===== config.mk =====
export PLATFORM = asap7
export DESIGN_NAME = mem_access_ctrl_flat
export DESIGN_NICKNAME = d
export VERILOG_FILES = /design/src/rtl/mem_access_ctrl_pkg.sv /design/src/rtl/mem_access_ctrl_if.sv /design/src/rtl/mem_access_ctrl_lane_align.sv /design/src/rtl/mem_access_ctrl.sv /design/src/flat_wrapper.sv
export SDC_FILE = /design/constraint.sdc
export NUM_CORES = 1
export LEC_CHECK = 0
export BUFFER_PORTS_ARGS = -buffer_cell BUFx2_ASAP7_75t_R
export CORE_ASPECT_RATIO = 0.75
export CORE_MARGIN = 1
export CORE_UTILIZATION = 45
export CORNER = WC
export CTS_CLUSTER_SIZE = 28
export DETAILED_ROUTE_END_ITERATION = 16
export GPL_TIMING_DRIVEN = 0
export PLACE_DENSITY = 0.7
export SLEW_MARGIN = 25
export SYNTH_ARGS = -nofsm -noshare
export SYNTH_HDL_FRONTEND = slang
export SYNTH_HIERARCHICAL = 1
export SYNTH_MINIMUM_KEEP_SIZE = 0
export SYNTH_SLANG_ARGS = --single-unit

===== constraint.sdc =====
# times in ps, capacitances in fF
create_clock -name clk -period 1340 [get_ports clk]
set_input_delay 0 -clock clk [delete_from_list [all_inputs] [get_ports clk]]
set_output_delay 0 -clock clk [all_outputs]
set_load 1 [all_outputs]

===== src/rtl/mem_access_ctrl_pkg.sv =====
// Shared definitions for the MEM-stage data-memory access controller:
// access size encodings, controller state enum and default memory depth.
package mem_pkg;

    localparam int MEM_WORDS_DEFAULT = 129;

    localparam logic [1:0] SZ_BYTE = 2'b00;
    localparam logic [1:0] SZ_HALF = 2'b01;
    localparam logic [1:0] SZ_WORD = 2'b10;
    localparam logic [1:0] SZ_RSVD = 2'b11;

    typedef enum logic [1:0] {
        IDLE,
        RD,
        WR,
        RESP
    } state_t;

endpackage


===== src/rtl/mem_access_ctrl_if.sv =====
// Pipeline-side request/response handshake of the data-memory controller.
// master = pipeline issuing loads/stores, slave = the controller.
interface mem_access_ctrl_if;

    logic        req_valid;
    logic        req_ready;
    logic        req_we;
    logic [1:0]  req_size;
    logic        req_signed;
    logic [31:0] req_addr;
    logic [31:0] req_wdata;
    logic        resp_valid;
    logic [31:0] resp_rdata;
    logic        resp_err;

    modport master (
        output req_valid, req_we, req_size, req_signed, req_addr, req_wdata,
        input  req_ready, resp_valid, resp_rdata, resp_err
    );

    modport slave (
        input  req_valid, req_we, req_size, req_signed, req_addr, req_wdata,
        output req_ready, resp_valid, resp_rdata, resp_err
    );

endinterface


===== src/rtl/mem_access_ctrl_lane_align.sv =====
// Little-endian lane handling: extracts and extends a byte/half for loads and
// splices store data into the addressed lane of a previously read word.
module mem_lane_align
    import mem_pkg::*;
(
    input  logic [1:0]  size,
    input  logic [1:0]  lane,
    input  logic        sign_ext,
    input  logic [31:0] word,
    input  logic [15:0] wdata,
    output logic [31:0] load_data,
    output logic [31:0] merged
);

    logic [7:0]  byte_val;
    logic [15:0] half_val;

    always_comb begin
        byte_val  = word[{lane, 3'b000} +: 8];
        half_val  = lane[1] ? word[31:16] : word[15:0];
        load_data = word;
        merged    = word;
        case (size)
            SZ_BYTE: begin
                load_data = {{24{sign_ext & byte_val[7]}}, byte_val};
                merged[{lane, 3'b000} +: 8] = wdata[7:0];
            end
            SZ_HALF: begin
                load_data = {{16{sign_ext & half_val[15]}}, half_val};
                if (lane[1]) merged[31:16] = wdata;
                else         merged[15:0]  = wdata;
            end
            default: begin
                load_data = word;
                merged    = word;
            end
        endcase
    end

endmodule


===== src/rtl/mem_access_ctrl.sv =====
// Initiator side of the word-addressed data memory: byte/half/word loads and
// stores with extension, read-modify-write, error checking and handshake.
module mem_access_ctrl
    import mem_pkg::*;
#(
    parameter int MEM_WORDS = MEM_WORDS_DEFAULT
)
(
    input  logic              clk,
    input  logic              rst_n,
    mem_access_ctrl_if.slave  bus,
    output logic              MemRead,
    output logic              MemWrite,
    output logic [31:0]       Address,
    output logic [31:0]       Write_data,
    input  logic [31:0]       Read_data
);

    localparam logic [31:0] WORD_LIMIT = 32'(MEM_WORDS);

    state_t      state;
    logic [1:0]  size_q;
    logic [1:0]  lane_q;
    logic        we_q;
    logic        signed_q;
    logic [15:0] wdata_q;
    logic        ready_q;
    logic        resp_valid_q;
    logic        resp_err_q;
    logic [31:0] resp_rdata_q;
    logic        acc_err;
    logic [31:0] load_data;
    logic [31:0] merged_word;

    // Faulty requests are decided at accept so they never touch the memory.
    always_comb begin
        acc_err = (bus.req_size == SZ_RSVD)
               || ({2'b00, bus.req_addr[31:2]} >= WORD_LIMIT)
               || (bus.req_size == SZ_HALF && bus.req_addr[0])
               || (bus.req_size == SZ_WORD && bus.req_addr[1:0] != 2'b00);
    end

    mem_lane_align u_lane_align (
        .size      (size_q),
        .lane      (lane_q),
        .sign_ext  (signed_q),
        .word      (Read_data),
        .wdata     (wdata_q),
        .load_data (load_data),
        .merged    (merged_word)
    );

    always_ff @(posedge clk or negedge rst_n) begin
        if (!rst_n) begin
            state        <= IDLE;
            size_q       <= 2'b00;
            lane_q       <= 2'b00;
            we_q         <= 1'b0;
            signed_q     <= 1'b0;
            wdata_q      <= 16'h0;
            ready_q      <= 1'b1;
            resp_valid_q <= 1'b0;
            resp_err_q   <= 1'b0;
            resp_rdata_q <= 32'h0;
            MemRead      <= 1'b0;
            MemWrite     <= 1'b0;
            Address      <= 32'h0;
            Write_data   <= 32'h0;
        end else begin
            case (state)
                IDLE: begin
                    if (bus.req_valid) begin
                        ready_q      <= 1'b0;
                        resp_rdata_q <= 32'h0;
                        size_q       <= bus.req_size;
                        lane_q       <= bus.req_addr[1:0];
                        we_q         <= bus.req_we;
                        signed_q     <= bus.req_signed;
                        wdata_q      <= bus.req_wdata[15:0];
                        if (acc_err) begin
                            resp_valid_q <= 1'b1;
                            resp_err_q   <= 1'b1;
                            state        <= RESP;
                        end else begin
                            Address <= {2'b00, bus.req_addr[31:2]};
                            // Full-word stores skip the read; sub-word stores read first.
                            if (bus.req_we && bus.req_size == SZ_WORD) begin
                                Write_data <= bus.req_wdata;
                                MemWrite   <= 1'b1;
                                state      <= WR;
                            end else begin
                                MemRead <= 1'b1;
                                state   <= RD;
                            end
                        end
                    end
                end
                RD: begin
                    MemRead <= 1'b0;
                    if (we_q) begin
                        Write_data <= merged_word;
                        MemWrite   <= 1'b1;
                        state      <= WR;
                    end else begin
                        resp_rdata_q <= load_data;
                        resp_valid_q <= 1'b1;
                        state        <= RESP;
                    end
                end
                WR: begin
                    MemWrite     <= 1'b0;
                    resp_valid_q <= 1'b1;
                    state        <= RESP;
                end
                RESP: begin
                    resp_valid_q <= 1'b0;
                    resp_err_q   <= 1'b0;
                    ready_q      <= 1'b1;
                    state        <= IDLE;
                end
                default: state <= IDLE;
            endcase
        end
    end

    assign bus.req_ready  = ready_q;
    assign bus.resp_valid = resp_valid_q;
    assign bus.resp_err   = resp_err_q;
    assign bus.resp_rdata = resp_rdata_q;

endmodule


===== src/flat_wrapper.sv =====
// flat-port wrapper written by rule: the top's interface ports become plain ports
module mem_access_ctrl_flat import mem_pkg::*;
#(
    parameter int MEM_WORDS = MEM_WORDS_DEFAULT
)
  (clk, rst_n, MemRead, MemWrite, Address, Write_data, Read_data, bus_req_valid, bus_req_we, bus_req_size, bus_req_signed, bus_req_addr, bus_req_wdata, bus_req_ready, bus_resp_valid, bus_resp_rdata, bus_resp_err);
  mem_access_ctrl_if bus_i ();
  input  logic clk;
  input  logic rst_n;
  output logic MemRead;
  output logic MemWrite;
  output logic [31:0] Address;
  output logic [31:0] Write_data;
  input  logic [31:0] Read_data;
  input wire logic [$bits(bus_i.req_valid)-1:0] bus_req_valid;
  input wire logic [$bits(bus_i.req_we)-1:0] bus_req_we;
  input wire logic [$bits(bus_i.req_size)-1:0] bus_req_size;
  input wire logic [$bits(bus_i.req_signed)-1:0] bus_req_signed;
  input wire logic [$bits(bus_i.req_addr)-1:0] bus_req_addr;
  input wire logic [$bits(bus_i.req_wdata)-1:0] bus_req_wdata;
  output wire logic [$bits(bus_i.req_ready)-1:0] bus_req_ready;
  output wire logic [$bits(bus_i.resp_valid)-1:0] bus_resp_valid;
  output wire logic [$bits(bus_i.resp_rdata)-1:0] bus_resp_rdata;
  output wire logic [$bits(bus_i.resp_err)-1:0] bus_resp_err;
  assign bus_i.req_valid = bus_req_valid;
  assign bus_i.req_we = bus_req_we;
  assign bus_i.req_size = bus_req_size;
  assign bus_i.req_signed = bus_req_signed;
  assign bus_i.req_addr = bus_req_addr;
  assign bus_i.req_wdata = bus_req_wdata;
  assign bus_req_ready = bus_i.req_ready;
  assign bus_resp_valid = bus_i.resp_valid;
  assign bus_resp_rdata = bus_i.resp_rdata;
  assign bus_resp_err = bus_i.resp_err;
  mem_access_ctrl #(.MEM_WORDS(MEM_WORDS)) u_core (.clk(clk), .rst_n(rst_n), .bus(bus_i), .MemRead(MemRead), .MemWrite(MemWrite), .Address(Address), .Write_data(Write_data), .Read_data(Read_data));
endmodule

* Word level (Yosys, flattened, before mapping)
Index checks and enable logic that the tools add are counted.
** Word-level totals
- Register bits after elaboration :: 123
- Logic and storage cells :: 92
** Cells by class
- Add/subtract/negate cells :: 1
- $lt $le $gt $ge :: 1
- Equal/unequal tests :: 14
- Shifts and indexed selects :: 3
- Mux-type cells :: 35
- Bitwise operators :: 3
- Reduce and logical (&&, ||, !) cells :: 21
** Operators by type and width (number)
- case mux 32 bit (2 select lines) :: 4
- 2-to-1 mux 32 bit :: 6
- 2-to-1 mux 16 bit :: 3
- bitwise mux 32 bit :: 1
- variable shift 8 x 7 -> 32 bit (first input constant) :: 1
- variable part select 32 x 6 -> 8 bit :: 1
- variable part select 8 x 7 -> 32 bit :: 1
- greater-or-equal comparator 30 x 8 -> 1 bit (second input constant) :: 1
- 2-to-1 mux 1 bit :: 12
- AND reduction 3 bit :: 4
- AND reduction 5 bit :: 2
- == test 2 bit (second input constant) :: 4
- inequality test 2 bit (second input constant) :: 4
- case mux 2 bit (4 select lines) :: 1
- negation 5 -> 7 bit :: 1
- == test 2 x 1 -> 1 bit (second input constant) :: 3
- 2-to-1 mux 2 bit :: 3
- inequality test 2 x 1 -> 1 bit (second input constant) :: 3
- case mux 1 bit (2 select lines) :: 3
- nonzero test 2 bit :: 3
- logical NOT 2 bit :: 2
- case mux 1 bit (4 select lines) :: 1
- AND reduction 2 bit :: 2
- AND reduction 4 bit :: 1
- other kinds (6) :: 11

* Depth between registers and ports, before layout
Gate-level depths: netlist of run 1.
- Depth after elaboration :: 7
- Depth in mapped cells :: 10
- Depth with buffers taken out :: 8

* Cells and area by module
Netlist of run 1, hierarchy kept.
** By module, submodules not included
- mem_access_ctrl :: instances 1, cells an instance 617, area each 86.722 um^2, sequential area each 46.627 um^2
- mem_lane_align :: instances 1, cells an instance 261, area each 26.084 um^2, sequential area each 0.000 um^2

* Worst setup path after synthesis of run 1
OpenSTA, ideal clock, no wires.
- Path kind :: reg2reg
- From :: register u_core.lane_q[1]
- To :: register u_core.Write_data[24]
- Library setup time :: 33.9 ps
- Data arrival time :: 428.9 ps
- Data required time :: 1306.1 ps
- Slack :: 877.2 ps
- Stages on the path, launching flop included :: 11
- Clock period less this slack :: 462.8 ps
- Cell sequence :: DFFASRHQNx1 INVx1 BUFx6f BUFx3 AND2x2 BUFx3 AO22x1 AO221x1 AND3x1 AO21x1 AO21x2
** Between the ends
- Word-level cells in the longest chain between the ends :: 6
- Elaborated cells between the ends (all ways) :: 8
** Ends and longest elaborated chain
- start: declaration :: line mem_access_ctrl.sv:23 : logic [1:0] lane_q;
- start signal: assignment :: line mem_access_ctrl.sv:76 : lane_q <= bus.req_addr[1:0];
- negation 5 -> 7 bit :: line mem_access_ctrl_lane_align.sv:26 : merged[{lane, 3'b000} +: 8] = wdata[7:0];
- variable part select 8 x 7 -> 32 bit / variable shift 8 x 7 -> 32 bit (equally long branches) :: line mem_access_ctrl_lane_align.sv:26
- bitwise mux 32 bit :: line mem_access_ctrl_lane_align.sv:26
- case mux 32 bit (2 select lines) * :: line mem_access_ctrl_lane_align.sv:23 : case (size)
- named net u_core.merged_word[24] :: line mem_access_ctrl.sv:33 : logic [31:0] merged_word;
- 2-to-1 mux 32 bit * :: line mem_access_ctrl.sv:100 : if (we_q) begin
- case mux 32 bit (2 select lines) * :: line mem_access_ctrl.sv:70 : case (state)
- end signal: assignment :: line mem_access_ctrl.sv:88 : Write_data <= bus.req_wdata;
- end signal: assignment :: line mem_access_ctrl.sv:101 : Write_data <= merged_word;
- end: declaration :: line mem_access_ctrl.sv:15 : output logic [31:0] Write_data,
Mark *: on every way through the listed nets, which the timed path passes. The rest lies on a longest branch. The select of a mux whose other input is x is not followed.
A chain may end at the register's enable or synchronous reset.

* Worst setup path after layout of run 1
- From :: register u_core.lane_q[1]
- To :: register u_core.Write_data[26]
Same word-level chain as after synthesis.

==> results.ini, run 1 <==
[timing]
max_freq_mhz=1781
final.setup.tns_ps=0
relSlewSlack=0.3823
min_period_ps=561.5
rsz0062_at_grt=false
setup_viol=0
worstMarginPinSlew_ps=197.7
hold_viol=0
finalClockSkew_ps=8.165
worst_slack_ps=778.5
finalCritPeriodShare=0.4190
drv_slew=0

[place]
io_buffers=200
dp_slack_ps=819.7
routabilityCongestion=0.6180
hpwl_um=2556

[worst_setup_path]
startpoint=u_core/lane_q[1]
crit_fanout=10
cpLargestDelayFamily=buffers and inverters
cp.arrival_ps=652
cp_num_buf_inv=5
crit_slowest_cell=DFFASRHQNx1
cpMostUsedCell=BUFx3
cp-start-kind=flop
critPathKind=reg2reg
path_cells=INVx1 -> BUFx6f -> BUFx3 -> AND2x2 -> BUFx3 -> AO22x1 -> AO221x1 -> AND3x1 -> AO21x1 -> BUFx2 -> AO21x2
endpoint_kind=flop
cpPeakStageDelay_ps=97
critPathRequiredTime_ps=1430
rr_startpoint=u_core/lane_q[1]

[cts]
h-tree-depth=4
cts_sinks=123
cts-root-buf=BUFx4
cts_tree=done
cts_setup_buffers=0
cts_repair_resize_count=0
cts_hold_buf=193
clk_latency_ps=125
clkTransAtPathRegs_ps=22
cts_buffer_depth=2
cts_buffers=17

[global_routing]
grt_usage=0.1290
first_global_vias=9845
grt-ovfl-total=0
grt_max_degree=55
grt_pass1_wl_um=5153

[floorplanning]
dieHeight_um=15.71
core_area_um2=246.4
rows=50
dieArea_um2=318.7
initial_utilization=0.4578
die_w_um=20.28
pin_count=204

[logic_synthesis]
synth_most_common_cell=INVx1
synthTopCellsByArea=DFFASRHQNx1 41%, AO21x1 7.4%, OA211x2 6.6%
yosysSeqAreaShare=0.4133
yosys_most_used_dff=DFFASRHQNx1
mappedNetlistArea_um2=112.8
synth_top_area_share=0.4133
ys_warn_count=34
ys_top_cells_by_count=140 x INVx1, 123 x DFFASRHQNx1, 97 x BUFx2, 96 x AO21x1, 64 x OA211x2
avgSynthCellArea_um2=0.1285
synth-seq-cells=123
async_reset_ff_frac=1.000
yosysTopAreaCell=DFFASRHQNx1
synthCells=878
synth.distinct_cells=30

[status]
status=completed

[cells_and_area]
drive_above_1_share=0.4832
nets=1520
diodes=0
area_growth_pct=38.66

[drt]
detail_route.first_pass.iterations=4
routedWlPerCell_um=2.214
vias_per_cell=7.016
wirelength_um=3388
drt_iter0_markers=380
via_count=10734
post-route-drc-count=0
ant_nets=0

[pwr]
vdd_drop_max_mv=1.111
power_density_nw_per_um2=3586
p_leak_nw=1665

[job]
drv_cap=0

[hold_path]
hold_start=Read_data[6]
hp-class=in2reg

-- through the flow --
stage | instances | power, mW | hold slack [ps] | cell area (um^2) | utilization
after floorplan | 1001 | 0.3706 | -42.84 | 118.2 | -
after global placement | 1301 | 0.4368 | 38.65 | 135.7 | 0.5507
after detailed placement | 1303 | 0.4396 | 9.493 | 136.7 | 0.5546
after CTS | 1528 | 0.5571 | 0.8163 | 156.3 | 0.6342
after global routing | 1530 | 0.5809 | 1.015 | 156.4 | 0.6348
final | 1530 | 0.5610 | 4.469 | 156.4 | 0.6348
-- tightest hold or removal path: stages --
cell and delay [ps]:
BUFx2 29, AO21x1 33, AND3x1 23, AO21x1 30, AO21x2 36
-- final timing paths --
check | endpoint | slack [ps] | depth (start not counted)
min in group asynchronous | u_core/Address[23] | 7 | 5
min reg2reg | u_core/Address[27] | 87 | 1
max in group asynchronous | u_core/bus.req_ready | 1148 | 6
min | u_core/Write_data[6] | 4 | 5
max | u_core/Write_data[26] | 779 | 11
max reg2reg | u_core/Write_data[26] | 779 | 11
-- layer usage --
metal / vias to the layer above / GRT usage / wire [um]
M1: 3971 / - / -
M2: 5625 / 0.3170 / 1165
M3: 980 / 0.2303 / 1462
M4: 156 / 0.05703 / 611
M5: 2 / 0.03340 / 146
M6: 0 / 0 / 2
M7: - / 0 / 0
-- where the power goes --
group | switching [mW] | internal [mW]
Combinational | 0.161 | 0.174
Sequential | 0.0114 | 0.118
Clock | 0.0367 | 0.0588
-- cell families after synthesis --
family	Yosys count	share of synthesized area
buffers and inverters	257	0.1343
AOI/OAI and AO/OA	311	0.3055
other	2	0.0007755
DFF	123	0.4133
and+or+nand+nor	185	0.1461
-- state kept, by name, indices dropped and copies added, names as in the netlist, 2 cells and up --
| signal | count |
|---|---|
| u_core/Address | 30 |
| u_core/size_q | 2 |
| u_core/bus.resp_rdata | 32 |
| u_core/lane_q | 2 |
| u_core/state | 2 |
| u_core/Write_data | 32 |
| u_core/wdata_q | 16 |
-- placed cells by master, fill, tap and decap left out, drive strengths merged, types with 3 or more instances in the layout --
cell type / count
OR4: 5
AO221: 32
NOR2: 50
AND3: 46
AND2: 28
OAI21: 12
BUF: 539
OR5: 3
TIEHI: 123
AO21: 126
DFFASRHQN: 123
INV: 146
OR2: 4
OA21: 14
OA211: 64
AO22: 20
OR3: 28
NAND2: 20
AO32: 37
AO211: 3
-- cell type report --
class                      count  area, um^2
multi-input combinational    496       50.94
clock inverter                 6      0.7582
fill                        1357       89.99
timing repair buffer         397       29.77
tap                          100       2.916
tie                          125       5.468
inverter                     141       6.182
buffer                       116       8.967
sequential                   123       46.63
clock buffer                  26       4.782
(Power assumes the default switching activity.)
==> run 2: changes to the inputs <==
ABC_AREA = 1   (was default)
PLACE_DENSITY = 0.69   (was 0.7)
clock period = 550 ps   (was 1340 ps; I/O delays follow)
==> results.ini, run 2 <==
[timing]
relSlewSlack=0.4329
rsz0062_at_grt=false
final.setup.tns_ps=0
min_period_ps=524.3
finalCritPeriodShare=0.9533
whs_ps=5.122
worstMarginPinSlew_ps=181.5
finalClockSkew_ps=7.052
setup_viol=0
drv_slew=0
max_freq_mhz=1907
hold_viol=0

[logic_synthesis]
synth_most_common_cell=OAI21x1
synth_compound_area_frac=0.3657
synth_top_area_share=0.3701
avgSynthCellArea_um2=0.1265
synth_comb_area_leader=compound AO/OA/AOI/OAI gates
mappedNetlistArea_um2=126.0
ys_top_cells_by_count=169 x OAI21x1, 149 x INVx1, 140 x AO21x1, 123 x DFFASRHQNx1, 92 x NOR2x1
ys_warn_count=34
yosysTopAreaCell=DFFASRHQNx1
yosysSeqAreaShare=0.3701
yosys.area_share.simple=0.1580
async_reset_ff_frac=1.000
synth.distinct_cells=28
synth_adder_area_share=0
synthTopCellsByArea=DFFASRHQNx1 37%, OAI21x1 16%, AO21x1 9.7%
synth_xor_area_frac=0
synthCells=996
synth-seq-cells=123
yosys_most_used_dff=DFFASRHQNx1

[cells_and_area]
fillers=1568
drive_above_1_share=0.4227
fin_cells=1736
layout_commonest_cell=BUFx2
final_area_um2=175.5
area_growth_pct=39.31
most-common-layout-cells=529 x BUFx2, 169 x OAI21x1, 149 x INVx1
diodes=0
nets=1721

[worst_setup_path]
cpPeakStageDelay_ps=102
endpoint_kind=flop
cp_num_buf_inv=7
path_cells=INVx1 -> BUFx6f -> INVx1 -> NAND2x1 -> BUFx3 -> BUFx2 -> OA21x2 -> OAI21x1 -> OAI21x1 -> BUFx2 -> OAI21x1 -> BUFx2
r2r_cells=12
critPathKind=reg2reg
critPathRequiredTime_ps=666
crit_fanout=10
cpLargestDelayFamily=buffers and inverters
path_depth=12
cp.arrival_ps=640
crit_slowest_cell=DFFASRHQNx1
cp-start-kind=flop

[hold_path]
hold_depth=6
hp-class=in2reg

[cts]
cts_sinks=123
cts_buffers=17
cts-root-buf=BUFx4
clk_latency_ps=125
cts_hold_buf=275
h-tree-depth=4
cts_repair_resize_count=0
clkTransAtPathRegs_ps=22
cts_tree=done
cts_setup_buffers=0
cts_buffer_depth=2

[drt]
via_count=11754
ant_nets=0
wirelength_um=3744
drt_iter0_markers=169
detail_route.first_pass.iterations=4
post-route-drc-count=0
vias_per_cell=6.771
routedWlPerCell_um=2.157

[global_routing]
grt_pass1_wl_um=5697
grt-ovfl-total=0
grt_max_degree=49
first_global_vias=10820
grt_usage=0.1297

[place]
io_buffers=200
routabilityCongestion=0.6302
dp.cells=1427
hpwl_um=2801
placed_area_um2=150.0

[floorplanning]
rows=53
core_area_um2=275.9
initial_utilization=0.4566
pin_count=204
dieArea_um2=351.5
dieHeight_um=16.49
die_w_um=21.32

[pwr]
power_density_nw_per_um2=9130
p_leak_nw=1859
vdd_drop_max_mv=3.362
total_power_mw=1.602

[status]
status=completed

[job]
drv_cap=0

## run 2: path summary, 6_finish.rpt
kind | start | to | slack, ps
min in group asynchronous | rst_n | u_core/Address[29] | 18
setup / recovery | u_core/size_q[1] | u_core/Write_data[19] | 26
hold / removal | bus_req_addr[7] | u_core/Address[5] | 5
hold reg to reg | u_core/bus.req_ready | u_core/bus.req_ready | 84
setup reg to reg | u_core/size_q[1] | u_core/Write_data[19] | 26
max in group asynchronous | rst_n | u_core/Write_data[21] | 369
## run 2: kinds of logic after synthesis
family | after synthesis
AO/OA/AOI/OAI | 428
buffers and inverters | 227
flip-flops | 123
other | 2
AND/OR/NAND/NOR | 216
## run 2: metrics by stage
stage / setup WS (ps) / util
CTS: 33.87 / 0.6353
floorplan: 136.5 / -
detailed placement: 90.79 / 0.5437
global placement: 42.75 / 0.5402
global route: 12.36 / 0.6361
finish: 25.69 / 0.6361
## run 2: worst register-to-register path, stage by stage (launching register included)
cell         delay, ps
DFFASRHQNx1        102
INVx1               29
BUFx6f              37
INVx1               18
NAND2x1             31
BUFx3               55
BUFx2               65
OA21x2              50
OAI21x1             26
OAI21x1             25
BUFx2               33
OAI21x1             13
BUFx2               31
## run 2: report_power, final
group	internal (mW)	total [mW]	switching, mW	leakage [nW]
Sequential	0.287	0.319	0.0321	262
Combinational	0.459	1.05	0.594	1490
Clock	0.143	0.229	0.0850	103
## run 2: routing by layer
layer | vias to the layer above | wire length, um | GRT usage
M7 | - | 0 | 0
M6 | 0 | 0 | 0
M5 | 0 | 163 | 0.03419
M4 | 169 | 485 | 0.04285
M3 | 892 | 1663 | 0.2438
M2 | 6308 | 1432 | 0.3168
M1 | 4385 | - | -
## run 2: cell type report
cell class	instances	area, um^2	area share
clock buffer	27	4.899	0.02792
multi-input combinational	644	65.97	0.3760
tie	125	5.468	0.03116
buffer	73	6.415	0.03656
inverter	154	6.867	0.03913
tap	106	3.091	0.01761
sequential	123	46.63	0.2657
timing repair buffer	480	35.84	0.2042
clock inverter	4	0.3062	0.001745
==> run 3: changes to the inputs <==
--- a/config.mk
+++ b/config.mk
@@ -11,3 +11,3 @@
 export CORE_MARGIN = 1
-export CORE_UTILIZATION = 45
+export CORE_UTILIZATION = 25
 export CORNER = WC
@@ -16,3 +16,2 @@
 export GPL_TIMING_DRIVEN = 0
-export PLACE_DENSITY = 0.69
 export SLEW_MARGIN = 25
==> constraint.sdc (replaced) <==
# times in ps, capacitances in fF
create_clock -name clk -period 550 [get_ports clk]
set_input_delay 110 -clock clk [delete_from_list [all_inputs] [get_ports clk]]
set_output_delay 110 -clock clk [all_outputs]
set_load 1 [all_outputs]
==> results.ini, run 3 (synthesis gave the netlist of run 2 again) <==
[cts]
clk_latency_ps=114
cts-root-buf=BUFx8
clkTransAtPathRegs_ps=19
cts_repair_resize_count=0
cts_tree=done
cts_buffers=17
h-tree-depth=4
cts_sinks=123
cts_buffer_depth=2

[status]
status=completed

[drt]
post-route-drc-count=0
drt_iter0_markers=154
vias_per_cell=6.867
detail_route.first_pass.iterations=4
ant_nets=0
via_count=10513
wirelength_um=4055
routedWlPerCell_um=2.649

[timing]
finalClockSkew_ps=8.429
worstMarginPinSlew_ps=155.9
relSlewSlack=0.5129
hold_viol=0
min_period_ps=485.3
finalCritPeriodShare=0.8824
max_freq_mhz=2061
rsz0062_at_grt=false
worst_slack_ps=64.69
setup_viol=0
final.setup.tns_ps=0
drv_slew=0

[worst_setup_path]
crit_fanout=10
critPathKind=reg2reg
cp.arrival_ps=564
r2r_cells=8
startpoint=u_core/lane_q[0]
reg2reg_to=u_core/Write_data[8]
endpoint_kind=flop
critPathRequiredTime_ps=628
rr_startpoint=u_core/lane_q[0]
cp-start-kind=flop
ff2ff_setup_slack_ps=65

[pwr]
vdd_drop_max_mv=2.560
p_leak_nw=1616
power_density_nw_per_um2=9880

[global_routing]
grt_usage=0.08209
grt_pass1_wl_um=5875
grt-ovfl-total=0
first_global_vias=9693
grt_max_degree=53

[floorplanning]
dieHeight_um=21.44
dieArea_um2=598.6
core_area_um2=495.9
initial_utilization=0.2541
rows=71
pin_count=204
die_w_um=27.92

[place]
placed_area_um2=152.1
hpwl_um=3283
routabilityCongestion=0.6058
dp_slack_ps=81.27
io_buffers=200
dp.cells=1499

[cells_and_area]
fin_cells=1531
drive_above_1_share=0.3045
area_growth_pct=26.06
layout_commonest_cell=BUFx2
nets=1444
final_area_um2=158.8
diodes=0
postLayoutCoreUtil=0.3203
most-common-layout-cells=252 x BUFx2, 169 x OAI21x1, 149 x INVx1

[hold_path]
hp-class=in2async

[job]
drv_cap=0

[run 3: cell count changes in the layout (fill, tap and decap cells not counted)]
cell,before,now
BUFx2,529,252
BUFx10,19,0
BUFx16f,0,16
INVx4,3,7
BUFx3,11,10
BUFx4,1,0
BUFx8,5,4
INVx3,3,4
INVx5,0,1
[run 3: worst max path at each step]
stage	endpoint	slack, ps	cells past startpoint
after floorplan	u_core/bus.resp_rdata[14]	136	9
after global placement	u_core/bus.req_ready	-101	1
after detailed placement	u_core/Write_data[19]	81	10
after CTS	u_core/Write_data[10]	78	8
after global routing	u_core/Write_data[10]	54	8
final	u_core/Write_data[8]	65	8
[run 3: where the power goes]
| group | internal (mW) | switching, mW |
|---|---|---|
| clock | 0.181 | 0.104 |
| sequential | 0.287 | 0.0319 |
| combinational | 0.385 | 0.577 |
| total | 0.854 | 0.714 |
[run 3: through the flow]
stage	power, mW	hold WS [ps]
floorplan	1.066	67.16
global placement	1.277	83.14
detailed placement	1.284	85.84
CTS	1.575	20.61
global route	1.637	20.84
finish	1.569	25.37
[run 3: final cells by class]
cell class / count / area (um^2)
buffer: 73 / 6.415
clock buffer: 21 / 5.803
clock inverter: 10 / 0.8311
fill: 2503 / 337.0
inverter: 154 / 6.867
multi-input combinational: 644 / 65.97
sequential: 123 / 46.63
tap: 178 / 5.190
tie: 125 / 5.468
timing repair buffer: 203 / 15.63
[run 3: per-layer routing]
layer  track usage  routed length, um
M7               0                  0
M6               0                  0
M5         0.02556                190
M4         0.03733                466
M3          0.1394               1695
M2          0.2043               1702
[run 3: what timing repair did]
action                                 CTS  global route
setup buffers                            0             0
endpoints found under the hold margin   23             0
hold buffers                             1             0
[run 3: worst max-delay path, stage by stage, from the launching register on]
cell,delay (ps)
DFFASRHQNx1,99
INVx1,49
INVx2,48
NOR2x1,54
BUFx2,67
AO21x1,38
AO21x1,45
OAI21x1,24
OAI21x1,21
